**src/rtl/pipeline_hazard_unit.sv**
```systemverilog
// Hazard and forwarding controller for the five-stage pipeline (F, D, E, M, W).
// Keeps its own shadow copy of E/M/W destination state so no later stage reports back.
module pipeline_hazard_unit (
    input  logic       clk,
    input  logic       rst,
    input  logic [3:0] ra1D,
    input  logic [3:0] ra2D,
    input  logic       useRa1D,
    input  logic       useRa2D,
    input  logic [3:0] WA3E,
    input  logic       regWriteE,
    input  logic       memToRegE,
    input  logic       PCSrcE,
    output logic       stallF,
    output logic       stallD,
    output logic       flushD,
    output logic       flushE,
    output logic [1:0] forwardAE,
    output logic [1:0] forwardBE
);
    localparam logic [3:0] PC_REG = 4'hF;

    logic [3:0] ra1_e_r;
    logic [3:0] ra2_e_r;
    logic       use_a_r;
    logic       use_b_r;
    logic       valid_e_r;
    logic [3:0] wa3_m_r;
    logic       reg_write_m_r;
    logic [3:0] wa3_w_r;
    logic       reg_write_w_r;

    logic       wr_e_s;
    logic       branch_s;
    logic       lduse_s;

    // R15 is the PC, never a forwarding source; the younger writer in M beats W.
    function automatic logic [1:0] fwd_sel(
        input logic [3:0] src,
        input logic       use_src,
        input logic [3:0] wa3_m,
        input logic       wr_m,
        input logic [3:0] wa3_w,
        input logic       wr_w
    );
        logic [1:0] sel;
        if (!use_src || (src == PC_REG)) begin
            sel = 2'b00;
        end else if (wr_m && (src == wa3_m)) begin
            sel = 2'b10;
        end else if (wr_w && (src == wa3_w)) begin
            sel = 2'b01;
        end else begin
            sel = 2'b00;
        end
        return sel;
    endfunction

    // Shadow pipeline: execute-stage sources plus M/W destination tracking.
    always_ff @(posedge clk) begin
        if (rst) begin
            ra1_e_r       <= 4'h0;
            ra2_e_r       <= 4'h0;
            use_a_r       <= 1'b0;
            use_b_r       <= 1'b0;
            valid_e_r     <= 1'b0;
            wa3_m_r       <= 4'h0;
            reg_write_m_r <= 1'b0;
            wa3_w_r       <= 4'h0;
            reg_write_w_r <= 1'b0;
        end else begin
            ra1_e_r       <= ra1D;
            ra2_e_r       <= ra2D;
            use_a_r       <= useRa1D;
            use_b_r       <= useRa2D;
            valid_e_r     <= ~flushE;
            wa3_m_r       <= WA3E;
            reg_write_m_r <= wr_e_s;
            wa3_w_r       <= wa3_m_r;
            reg_write_w_r <= reg_write_m_r;
        end
    end

    // Stall/flush decision and forwarding selects; a bubbled E slot masks its stale control bits.
    always_comb begin
        wr_e_s   = regWriteE & valid_e_r;
        branch_s = PCSrcE & valid_e_r;
        lduse_s  = memToRegE & wr_e_s & (WA3E != PC_REG) &
                   ((useRa1D & (ra1D == WA3E)) | (useRa2D & (ra2D == WA3E)));

        if (branch_s) begin
            stallF = 1'b0;
            stallD = 1'b0;
            flushD = 1'b1;
            flushE = 1'b1;
        end else if (lduse_s) begin
            stallF = 1'b1;
            stallD = 1'b1;
            flushD = 1'b0;
            flushE = 1'b1;
        end else begin
            stallF = 1'b0;
            stallD = 1'b0;
            flushD = 1'b0;
            flushE = 1'b0;
        end

        forwardAE = fwd_sel(ra1_e_r, use_a_r, wa3_m_r, reg_write_m_r, wa3_w_r, reg_write_w_r);
        forwardBE = fwd_sel(ra2_e_r, use_b_r, wa3_m_r, reg_write_m_r, wa3_w_r, reg_write_w_r);
    end

endmodule

```
**config.mk**
```make
export PLATFORM = asap7
export DESIGN_NAME = pipeline_hazard_unit
export DESIGN_NICKNAME = d
export VERILOG_FILES = /design/src/rtl/pipeline_hazard_unit.sv
export SDC_FILE = /design/constraint.sdc
export NUM_CORES = 1
export LEC_CHECK = 0
export ABC_AREA = 1
export BUFFER_PORTS_ARGS = -buffer_cell BUFx2_ASAP7_75t_R
export CAP_MARGIN = 20
export CORE_ASPECT_RATIO = 1.1
export CORE_UTILIZATION = 30
export CORNER = BC
export CTS_CLUSTER_DIAMETER = 50
export CTS_CLUSTER_SIZE = 14
export DETAILED_ROUTE_END_ITERATION = 10
export MAX_ROUTING_LAYER = M5
export RECOVER_POWER = 50
export REMOVE_ABC_BUFFERS = 1
export SLEW_MARGIN = 15
export SYNTH_ARGS = -nofsm -noshare
export SYNTH_HDL_FRONTEND = slang
export SYNTH_SLANG_ARGS = --single-unit
```
**constraint.sdc**
```tcl
# times in ps, capacitances in fF
create_clock -name clk -period 190 [get_ports clk]
set_clock_uncertainty 15 [all_clocks]
set_input_delay 38 -clock clk [delete_from_list [all_inputs] [get_ports clk]]
set_output_delay 38 -clock clk [all_outputs]
set_load 5 [all_outputs]
```
; ---- After elaboration in Yosys (flattened, before gate mapping)
; Index checks and enable logic that the tools add are counted.
[word_totals]
inputBits = 19
out_inout_bits = 8
wordCells = 45
ff_bits = 21
[op_classes]
muxes = 10
reduce_logical = 8
n_bitwise = 9
n_eq_ne = 9
[op_table]
columns = op, n
row1 = $eq 4x4->1, 6
row2 = $eq 4x4->1 const B, 2
row3 = $mux 2, 4
row4 = $and 1x1->1, 7
row5 = $mux 1, 6
row6 = $logic_and 1x1->1, 4
row7 = $ne 4x4->1 const B, 1
row8 = $logic_not 1->1, 2
row9 = $logic_or 1x1->1, 2
row10 = $not 1->1, 1
row11 = $or 1x1->1, 1

; ---- Depth between registers and ports, before layout
; Gate-level depths: netlist (run 1).
[logic_depth]
depth_word = 7
mapped_depth = 5
depth_no_buf = 5

; ---- Worst setup path before layout (run 1)
; OpenSTA, ideal clock, no wires.
[synth_path]
kind = input -> output
startpoint = input ra2D[3]
endpoint = output stallF
setup_slack_ps = -12.4
n_path_buf = 1
required_ps = 137.0
t_arrival_ps = 149.4
cell_stages = 5
cell_sequence = XOR2x2 > NOR2x1 > NAND3x1 > AOI211x1 > BUFx2
[synth_between]
elab_chain_len = 6
[synth_rtl]
columns = item, line
row1 = "start, declared", 7  ; input logic [3:0] ra2D,
row2 = $eq 4x4->1, 89  ; ((useRa1D & (ra1D == WA3E)) | (useRa2D & (ra2D == WA3E)));
row3 = $and 1x1->1, 89
row4 = $or 1x1->1, 89
row5 = $and 1x1->1, 88  ; lduse_s = memToRegE & wr_e_s & (WA3E != PC_REG) &
row6 = $mux 1 (2 in a row), --
row7 = "end, declared", 14  ; output logic stallF,
; No other way between the ends.

; ---- Worst setup path after layout (run 1)
[layout_path]
startpoint = register ra2_e_r[2]
endpoint = output forwardBE[0]
[layout_between]
elab_chain_len = 5
elab_cells_between_ends = 9
classes_between = 3 x eq/ne / 3 x mux / 3 x reduce/logical
[layout_rtl]
columns = item, line
row1 = "start, declared", 24  ; logic [3:0] ra2_e_r;
row2 = "start signal, assigned", 73  ; ra2_e_r <= ra2D;
row3 = $eq 4x4->1, 51  ; end else if (wr_w && (src == wa3_w)) begin
row4 = $logic_and 1x1->1, 51
row5 = $mux 1, 51
row6 = $mux 2, 49  ; end else if (wr_m && (src == wa3_m)) begin
row7 = $mux 2 *, 47  ; if (!use_src || (src == PC_REG)) begin
row8 = "end, declared", 19  ; output logic [1:0] forwardBE
; Mark *: on every way between the ends. The rest lies on a longest branch, timed or not.

==> metrics, run 1 <==
via count of the first global-routing pass ~1000; crit end category primary output; layout cell share with drive strength beyond 1 0.551; Fill cells ~250; aggregate global-route resource usage 0.0481; Crit Path Max Fanout 3; Yosys cell types 21; M3 WL post-DR 114 µm; first-pass GRT wire length around 400 µm; Non-Filler Instances 210; Setup violations, final 7; vias ~900; die area approximately 86 µm²; M4 routed WL between 15 and 20 µm; CTS tree done; failing checks negative setup slack; TritonCTS Buffers 3; Routed M2 length ~95 µm; register area share after synthesis 0.385; port bufs 26; Die Y between 9 and 10 µm; WP data arrival approximately 170 ps; #FFs+latches synth 21; final instance area 21.4 µm²; area leader, netlist DFFHQNx1; commonest non-fill, non-tap cell in the layout BUFx2; largest net degree at the start of global routing 13; routability-driven placement congestion ratio approximately 0.54; GRT overflow 0; I/O Pins 27; Avg WL per Cell 1.10 µm; status finished with violations; Hold Violations, Final 0; slack of the critical path -37.4 ps; DR pass1 iterations 4; class of the worst hold path in2reg; drt drc 0; Setup crit start kind flip-flop; Initial Util 0.315; Root Driver BUFx2; clock insertion delay at the later pin of the skew report roughly 33 ps; RSZ-0062 raised after global routing true; Min Clock Period, post-route between 200 and 250 ps; Max clock buf depth 2; top cells by area, synth DFFHQNx1 39%, NOR2x1 11%, XNOR2x2 10%; VDD IR max between 2 and 3 mV; relative slew slack 0.838; MaxCap Viol Count 0; CTS H-tree depth 1; kind of critical path reg2out; Final Max Tran Viols 0; DP Cell Count roughly 200; Cell Rows 27; CTS Sinks 21; Avg Inst Size Synth about 0.14 µm²; final net count about 180; post-synth top area share 0.385; Syn-to-layout area delta 34.7%; Final HPWL DP around 210 µm; Pwr Density between 15000 and 20000 mW/mm²; Die Width between 8 and 9 µm; Max Clk Rate around 4400 MHz; Total Wirelength between 200 and 250 µm; Final period util 1.20; Lkg Pwr 13.8 nW; post-synthesis cell count 112; Worst-path clk slew ~24 ps; drt via density between 4 and 5; most frequent cells in the layout 25 x BUFx2, 21 x DFFHQNx1, 20 x NOR2x1, 18 x BUFx3, 11 x AND2x2; WP data required around 140 ps; slew of the pin with the lowest slew margin between 50 and 60 ps; DRT antenna net count 0; Synth Cell Area about 16 µm²; diode count 0; Core ar. about 50 µm²; placed cell areas roughly 20 µm²; DRT iter0 DRCs 11; yosys warns 1
[cell type report]
class | count | area, µm² | share of cell area
Multi-Input combinational cell | 78 | 9.33 | 0.436
Sequential cell | 21 | 6.12 | 0.286
Timing Repair Buffer | 42 | 3.54 | 0.166
Tap cell | 54 | 1.57 | 0.0736
Inverter | 11 | 0.539 | 0.0252
Clock buffer | 4 | 0.292 | 0.0136
[synth_stat cells]
library cell	count
AOI211x1	1
AND3x2	1
INVx1	8
AO21x1	4
AND2x2	12
NOR3x1	3
AND3x1	2
NOR2x1	20
XOR2x2	9
BUFx2	2
OR4x1	2
AND4x1	1
INVx2	3
DFFHQNx1	21
NAND3x1	2
XNOR2x2	10
NAND2x1	3
OR3x1	1
OR2x2	2
AOI21x1	1
XOR2x1	4
[per-stage QoR]
stage	utilization	setup WS, ps	setup TNS [ps]	power [W]	hold slack, ps
floorplan	-	1.48	0	0.000240	18.2
global placement	0.400	-12.4	-31.5	0.000265	22.5
detailed placement	0.400	-12.4	-31.7	0.000266	22.3
CTS	0.414	-38.7	-181	0.000338	0.131
global route	0.425	-43.0	-197	0.000348	0.729
finish	0.425	-37.4	-161	0.000338	1.60
[state kept, by name, summed over array words and instances, names as in the netlist]
signal,cells
ra1_e_r,4
ra2_e_r,4
wa3_m_r,4
wa3_w_r,4
reg_write_m_r,1
reg_write_w_r,1
use_a_r,1
use_b_r,1
valid_e_r,1
[per-layer routing]
| layer | track usage | part of all wire | vias to the layer above |
|---|---|---|---|
| M5 | 0.00975 | 0.017 | 0 |
| M7 | - | 0 | - |
| M2 | 0.0757 | 0.41 | 432 |
| M1 | - | - | 425 |
| M3 | 0.0777 | 0.49 | 33 |
| M4 | 0.0156 | 0.073 | 7 |
| M6 | - | 0 | 0 |
[path summary, 6_finish.rpt]
| path | startpoint | end | slack [ps] | cells past startpoint |
|---|---|---|---|---|
| worst max-delay path | ra2_e_r[2] | forwardBE[0] | -37 | 6 |
| worst max register to register | valid_e_r | valid_e_r | 48 | 7 |
| worst min-delay path | ra2D[0] | ra2_e_r[0] | 2 | 2 |
| worst min register to register | reg_write_m_r | reg_write_w_r | 22 | 1 |
[cell families (layout without fill, tap and decap cells)]
kind of cell / Yosys count / count (layout) / share of synthesized area
AO/OA/AOI/OAI: 6 / 6 / 0.0404
XOR/XNOR: 23 / 23 / 0.236
AND/OR/NAND/NOR: 49 / 49 / 0.296
flip-flops: 21 / 21 / 0.385
buffers and inverters: 13 / 57 / 0.0422
[timing repair]
item,4_1_cts,5_1_grt
setup endpoints to repair,7,7
gates resized for setup,14,5
pin swaps,5,6
setup buffers,0,3
hold endpoints to repair,1,1
hold buffers,1,1
[critical path: stages (launching register included)]
cell and delay (ps):
DFFHQNx1 49, XOR2x2 23, OR2x2 16, NOR2x1 7
AND3x1 17, AND2x2 15, BUFx6f 13
[power breakdown]
part           internal, W  switching [W]
registers         0.000171     0.00000835
clock network    0.0000282      0.0000462
logic            0.0000515      0.0000327
Note: power is estimated with default switching activity, not from simulation.
==> inputs of run 2 (changes only) <==
--- a/config.mk
+++ b/config.mk
@@ -9,15 +9,16 @@
 export BUFFER_PORTS_ARGS = -buffer_cell BUFx2_ASAP7_75t_R
 export CAP_MARGIN = 20
 export CORE_ASPECT_RATIO = 1.1
-export CORE_UTILIZATION = 30
+export CORE_UTILIZATION = 54
 export CORNER = BC
 export CTS_CLUSTER_DIAMETER = 50
 export CTS_CLUSTER_SIZE = 14
 export DETAILED_ROUTE_END_ITERATION = 10
 export MAX_ROUTING_LAYER = M5
+export PLACE_DENSITY = 0.8
 export RECOVER_POWER = 50
 export REMOVE_ABC_BUFFERS = 1
-export SLEW_MARGIN = 15
+export SLEW_MARGIN = 20
 export SYNTH_ARGS = -nofsm -noshare
 export SYNTH_HDL_FRONTEND = slang
 export SYNTH_SLANG_ARGS = --single-unit
==> metrics, run 2 (synthesis gave the netlist of run 1 again) <==
status finished with violations; failing checks negative setup slack; GR peak layer M3; drt via density 4.93 (+15%); CTS tree done; Die Y 7.69 µm (-20%); DP Cell Count 186 (-7.5%); slack of the critical path -38.1 ps (-0.664 ps); GR Util M3 0.145 (+0.0671); Setup crit start kind flip-flop; GRT overflow 0 (unchanged); Max clock buf depth 2 (unchanged); Setup violations, final 7 (unchanged); drt drc 0 (unchanged); RSZ-0062 raised after global routing true; setup_tns -177 ps (-15.2 ps); Root Driver BUFx2; die area 55.1 µm² (-36%); Min Clock Period, post-route 228 ps (+0.664 ps); Final Max Tran Viols 0 (unchanged); first-pass GRT wire length 406 µm (+1.0%); Total Wirelength 247 µm (+6.5%); Final HPWL DP 206 µm (-1.8%); commonest non-fill, non-tap cell in the layout BUFx2; Initial Util 0.574 (+0.258); Die Width 7.17 µm (-20%); DRT iter0 DRCs 16 (+5); Pwr Density 16200 mW/mm² (+2.7%); clock insertion delay at the later pin of the skew report 34 ps (about the same); vias 981 (+9.4%); I/O Pins 27 (unchanged); relative slew slack 0.842 (+0.00389); M4 usage 0.0100 (-0.00553); CTS Sinks 21 (unchanged); Fin Hold WS 3.06 ps (+1.45 ps); Non-Filler Instances 199 (-5.2%); M2 usage 0.0973 (+0.0216); diode count 0 (unchanged); Avg WL per Cell 1.24 µm (+12%); DRT antenna net count 0 (unchanged); most frequent cells in the layout 31 x BUFx2, 21 x DFFHQNx1, 20 x NOR2x1, 15 x BUFx3, 11 x AND2x2; crit end category primary output; DR pass1 iterations 2 (-2); WP data required 137 ps (about the same); TritonCTS Buffers 3 (unchanged); port bufs 26 (unchanged); Lkg Pwr 13.7 nW (-1.1%); Cell Rows 20 (-26%); Syn-to-layout area delta 32.5%; Final period util 1.20 (+0.00349); VDD IR max 7.27 mV (+190%); Crit Path Max Fanout 3 (unchanged); CTS H-tree depth 1 (unchanged); largest net degree at the start of global routing 13 (unchanged); Fill cells 146 (-41%); MaxCap Viol Count 0 (unchanged); slew of the pin with the lowest slew margin 50.7 ps (-1.24 ps); Worst-path clk slew 24 ps (about the same); final net count 179 (+1.7%); DP Worst Slack -13.4 ps (-1.03 ps); kind of critical path reg2out; routability-driven placement congestion ratio 0.515 (-3.8%); Total Power 0.000342 W (+1.0%); via count of the first global-routing pass 1016 (+1.8%); class of the worst hold path in2reg; Core ar. 27.7 µm² (-45%); aggregate global-route resource usage 0.0795 (+0.0314); Max Clk Rate 4380 MHz (-0.29%); Hold Violations, Final 0 (unchanged); layout cell share with drive strength beyond 1 0.553 (+0.00218); WP data arrival 175 ps (about the same)
[run 2: cell types whose count changed in the layout (fill, tap and decap cells not counted)]
cell / previous run / this run
AND3x2: 0 / 1
BUFx2: 25 / 31
INVx2: 4 / 3
AND3x4: 1 / 0
BUFx3: 18 / 15
INVx1: 7 / 8
[run 2: final timing paths]
check                 from       endpoint  slack [ps]  depth (start not counted)
min reg2reg  reg_write_m_r  reg_write_w_r          23                          1
max             ra2_e_r[2]   forwardBE[0]         -38                          6
max reg2reg      valid_e_r      valid_e_r          59                          6
min                ra1D[0]     ra1_e_r[0]           3                          2
[run 2: repair_timing]
action / 4_1_cts / 5_1_grt
hold buffers: 5 / 3
setup endpoints to repair: 7 / 8
pin swaps: 6 / 3
setup buffers: 1 / 0
resized for setup: 15 / 2
endpoints found under the hold margin: 5 / 3
[run 2: stage by stage]
stage	util	cell area (µm²)
CTS	0.752	20.8
global placement	0.711	19.7
finish	0.760	21.1
global route	0.760	21.1
floorplan	-	15.7
detailed placement	0.711	19.7
[run 2: layout make-up]
cell class	instances	area, µm²	share of cell area
Clock buffer	4	0.292	0.0139
Inverter	11	0.525	0.0249
Multi-Input combinational cell	78	9.23	0.438
Sequential cell	21	6.12	0.291
Tap cell	40	1.17	0.0554
Timing Repair Buffer	45	3.72	0.177
[run 2: power by group]
group	switching, W	internal [W]	leakage (nW)	total, W
sequential	0.00000827	0.000171	3.37	0.000180
combinational	0.0000335	0.0000523	10.2	0.0000858
clock	0.0000481	0.0000282	0.174	0.0000763
total	0.0000898	0.000252	13.7	0.000342
[run 2: layer usage]
layer,vias up,wire length (µm)
M1,431,-
M2,502,78
M3,32,142
M4,16,8
M5,0,17
M6,0,0
M7,-,0
[run 2: critical path, stage by stage (launching register included)]
cell	delay (ps)
DFFHQNx1	49
XOR2x2	23
OR2x2	16
NOR2x1	7
AND3x1	17
AND2x2	15
BUFx6f	13
==> inputs of run 3 (changes only) <==
--- a/config.mk
+++ b/config.mk
@@ -8,14 +8,16 @@
 export ABC_AREA = 1
 export BUFFER_PORTS_ARGS = -buffer_cell BUFx2_ASAP7_75t_R
 export CAP_MARGIN = 20
+export CELL_PAD_IN_SITES_DETAIL_PLACEMENT = 1
+export CELL_PAD_IN_SITES_GLOBAL_PLACEMENT = 2
 export CORE_ASPECT_RATIO = 1.1
-export CORE_UTILIZATION = 54
+export CORE_UTILIZATION = 35
 export CORNER = BC
 export CTS_CLUSTER_DIAMETER = 50
 export CTS_CLUSTER_SIZE = 14
 export DETAILED_ROUTE_END_ITERATION = 10
 export MAX_ROUTING_LAYER = M5
-export PLACE_DENSITY = 0.8
+export PLACE_DENSITY_LB_ADDON = 0.1
 export RECOVER_POWER = 50
 export REMOVE_ABC_BUFFERS = 1
 export SLEW_MARGIN = 20
==> metrics, run 3 (synthesis gave the netlist of run 1 again) <==
status finished with violations; failing checks negative setup slack; Hold Violations, Final 0 (unchanged); slack of the critical path -40.5 ps (-2.48 ps); Max Clk Rate 4340 MHz (-1.1%); MaxCap Viol Count 0 (unchanged); CTS H-tree depth 1 (unchanged); placed cell areas 20.1 µm² (+1.9%); M4 usage 0.0117 (+0.00168); Die Width 8.42 µm (+17%); Min Clock Period, post-route 231 ps (+2.48 ps); Max clock buf depth 2 (unchanged); I/O Pins 27 (unchanged); layout cell share with drive strength beyond 1 0.541 (-0.0121); Pwr Density 16000 mW/mm² (-1.3%); largest net degree at the start of global routing 13 (unchanged); Final HPWL DP 231 µm (+12%); slew of the pin with the lowest slew margin 51.9 ps (+1.25 ps); post-layout util 0.493 (-0.267); via count of the first global-routing pass 1085 (+6.8%); final instance area 21.2 µm² (+0.69%); Final Max Tran Viols 0 (unchanged); Setup violations, final 7 (unchanged); GR Util M3 0.104 (-0.0406); Initial Util 0.369 (-0.204); WP data required 137 ps (about the same); Avg WL per Cell 1.23 µm (-1.1%); DRT iter0 DRCs 7 (-9); CTS tree done; CTS Sinks 21 (unchanged); Die Y 9.07 µm (+18%); vias 929 (-5.3%); routability-driven placement congestion ratio 0.497 (-3.6%); TritonCTS Buffers 3 (unchanged); Fill cells 316 (+120%); most frequent cells in the layout 28 x BUFx2, 21 x DFFHQNx1, 20 x NOR2x1, 16 x BUFx3, 11 x AND2x2; Total Wirelength 254 µm (+2.8%); Root Driver BUFx2; Core ar. 43.0 µm² (+55%); Total Power 0.000340 W (-0.63%); port bufs 26 (unchanged); diode count 0 (unchanged); DRT antenna net count 0 (unchanged); Syn-to-layout area delta 33.4%; first-pass GRT wire length 441 µm (+8.6%); commonest non-fill, non-tap cell in the layout BUFx2; Cell Rows 25 (+25%); Setup crit start kind flip-flop; Lkg Pwr 13.6 nW (-0.42%); Fin Hold WS 1.51 ps (-1.55 ps); RSZ-0062 raised after global routing true; WP data arrival 178 ps (+2 ps); die area 76.4 µm² (+38%); final net count 177 (-1.1%); drt via density 4.49 (-9.0%); drt drc 0 (unchanged); kind of critical path reg2out; relative slew slack 0.838 (-0.00389); aggregate global-route resource usage 0.0625 (-0.0170); M2 usage 0.0853 (-0.0119); clock insertion delay at the later pin of the skew report 34 ps (about the same); VDD IR max 2.58 mV (-64%); crit end category primary output; Final period util 1.21 (+0.0131); Worst-path clk slew 24 ps (about the same); GRT overflow 0 (unchanged); Crit Path Max Fanout 3 (unchanged); DR pass1 iterations 3 (+1); class of the worst hold path in2reg; GR peak layer M3
==> run 3: final cells by class <==
cell class                      instances  area, µm²  area share
Multi-Input combinational cell         78       9.21       0.435
Sequential cell                        21       6.12       0.289
Timing Repair Buffer                   43       3.59       0.169
Tap cell                               50       1.46      0.0688
Inverter                               11      0.525      0.0248
Clock buffer                            4      0.292      0.0138
==> run 3: final timing paths <==
kind,from,end,slack [ps],cells past startpoint
setup reg to reg,valid_e_r,valid_e_r,61,6
hold reg to reg,reg_write_m_r,reg_write_w_r,23,1
hold / removal,ra2D[3],ra2_e_r[3],2,2
setup / recovery,ra2_e_r[1],forwardBE[0],-41,5
==> run 3: power breakdown <==
part / internal (W) / switching (W)
sequential: 0.000171 / 0.00000833
clock: 0.0000282 / 0.0000474
combinational: 0.0000517 / 0.0000326
total: 0.000251 / 0.0000883
==> run 3: worst max-delay path: stages (launching register included) <==
cell	delay, ps
DFFHQNx1	51
XNOR2x2	25
NAND2x1	6
OR4x1	27
AND2x2	19
BUFx6f	14
==> run 3: repair_timing <==
action                                  CTS  global route
gates resized for setup                  15             1
setup buffers                             1             0
gates cloned                              0             0
endpoints found under the hold margin     2             3
endpoints found under the setup margin    7             8
hold buffers                              2             3
pin swaps                                 8             3
==> run 3: metrics by stage <==
step	setup WS, ps	cells	setup TNS [ps]
2_1_floorplan	1.48	110	0
3_3_place_gp	-13.3	197	-34.6
3_5_place_dp	-15.3	197	-43.5
4_1_cts	-43.4	204	-190
5_1_grt	-47.3	207	-224
6_report	-40.5	207	-178
==> run 3: layer usage <==
layer  vias up  wire length, µm
M7           -                0
M6           0                0
M5           0               19
M4          16               11
M3          34              133
M2         451               90
M1         428                -
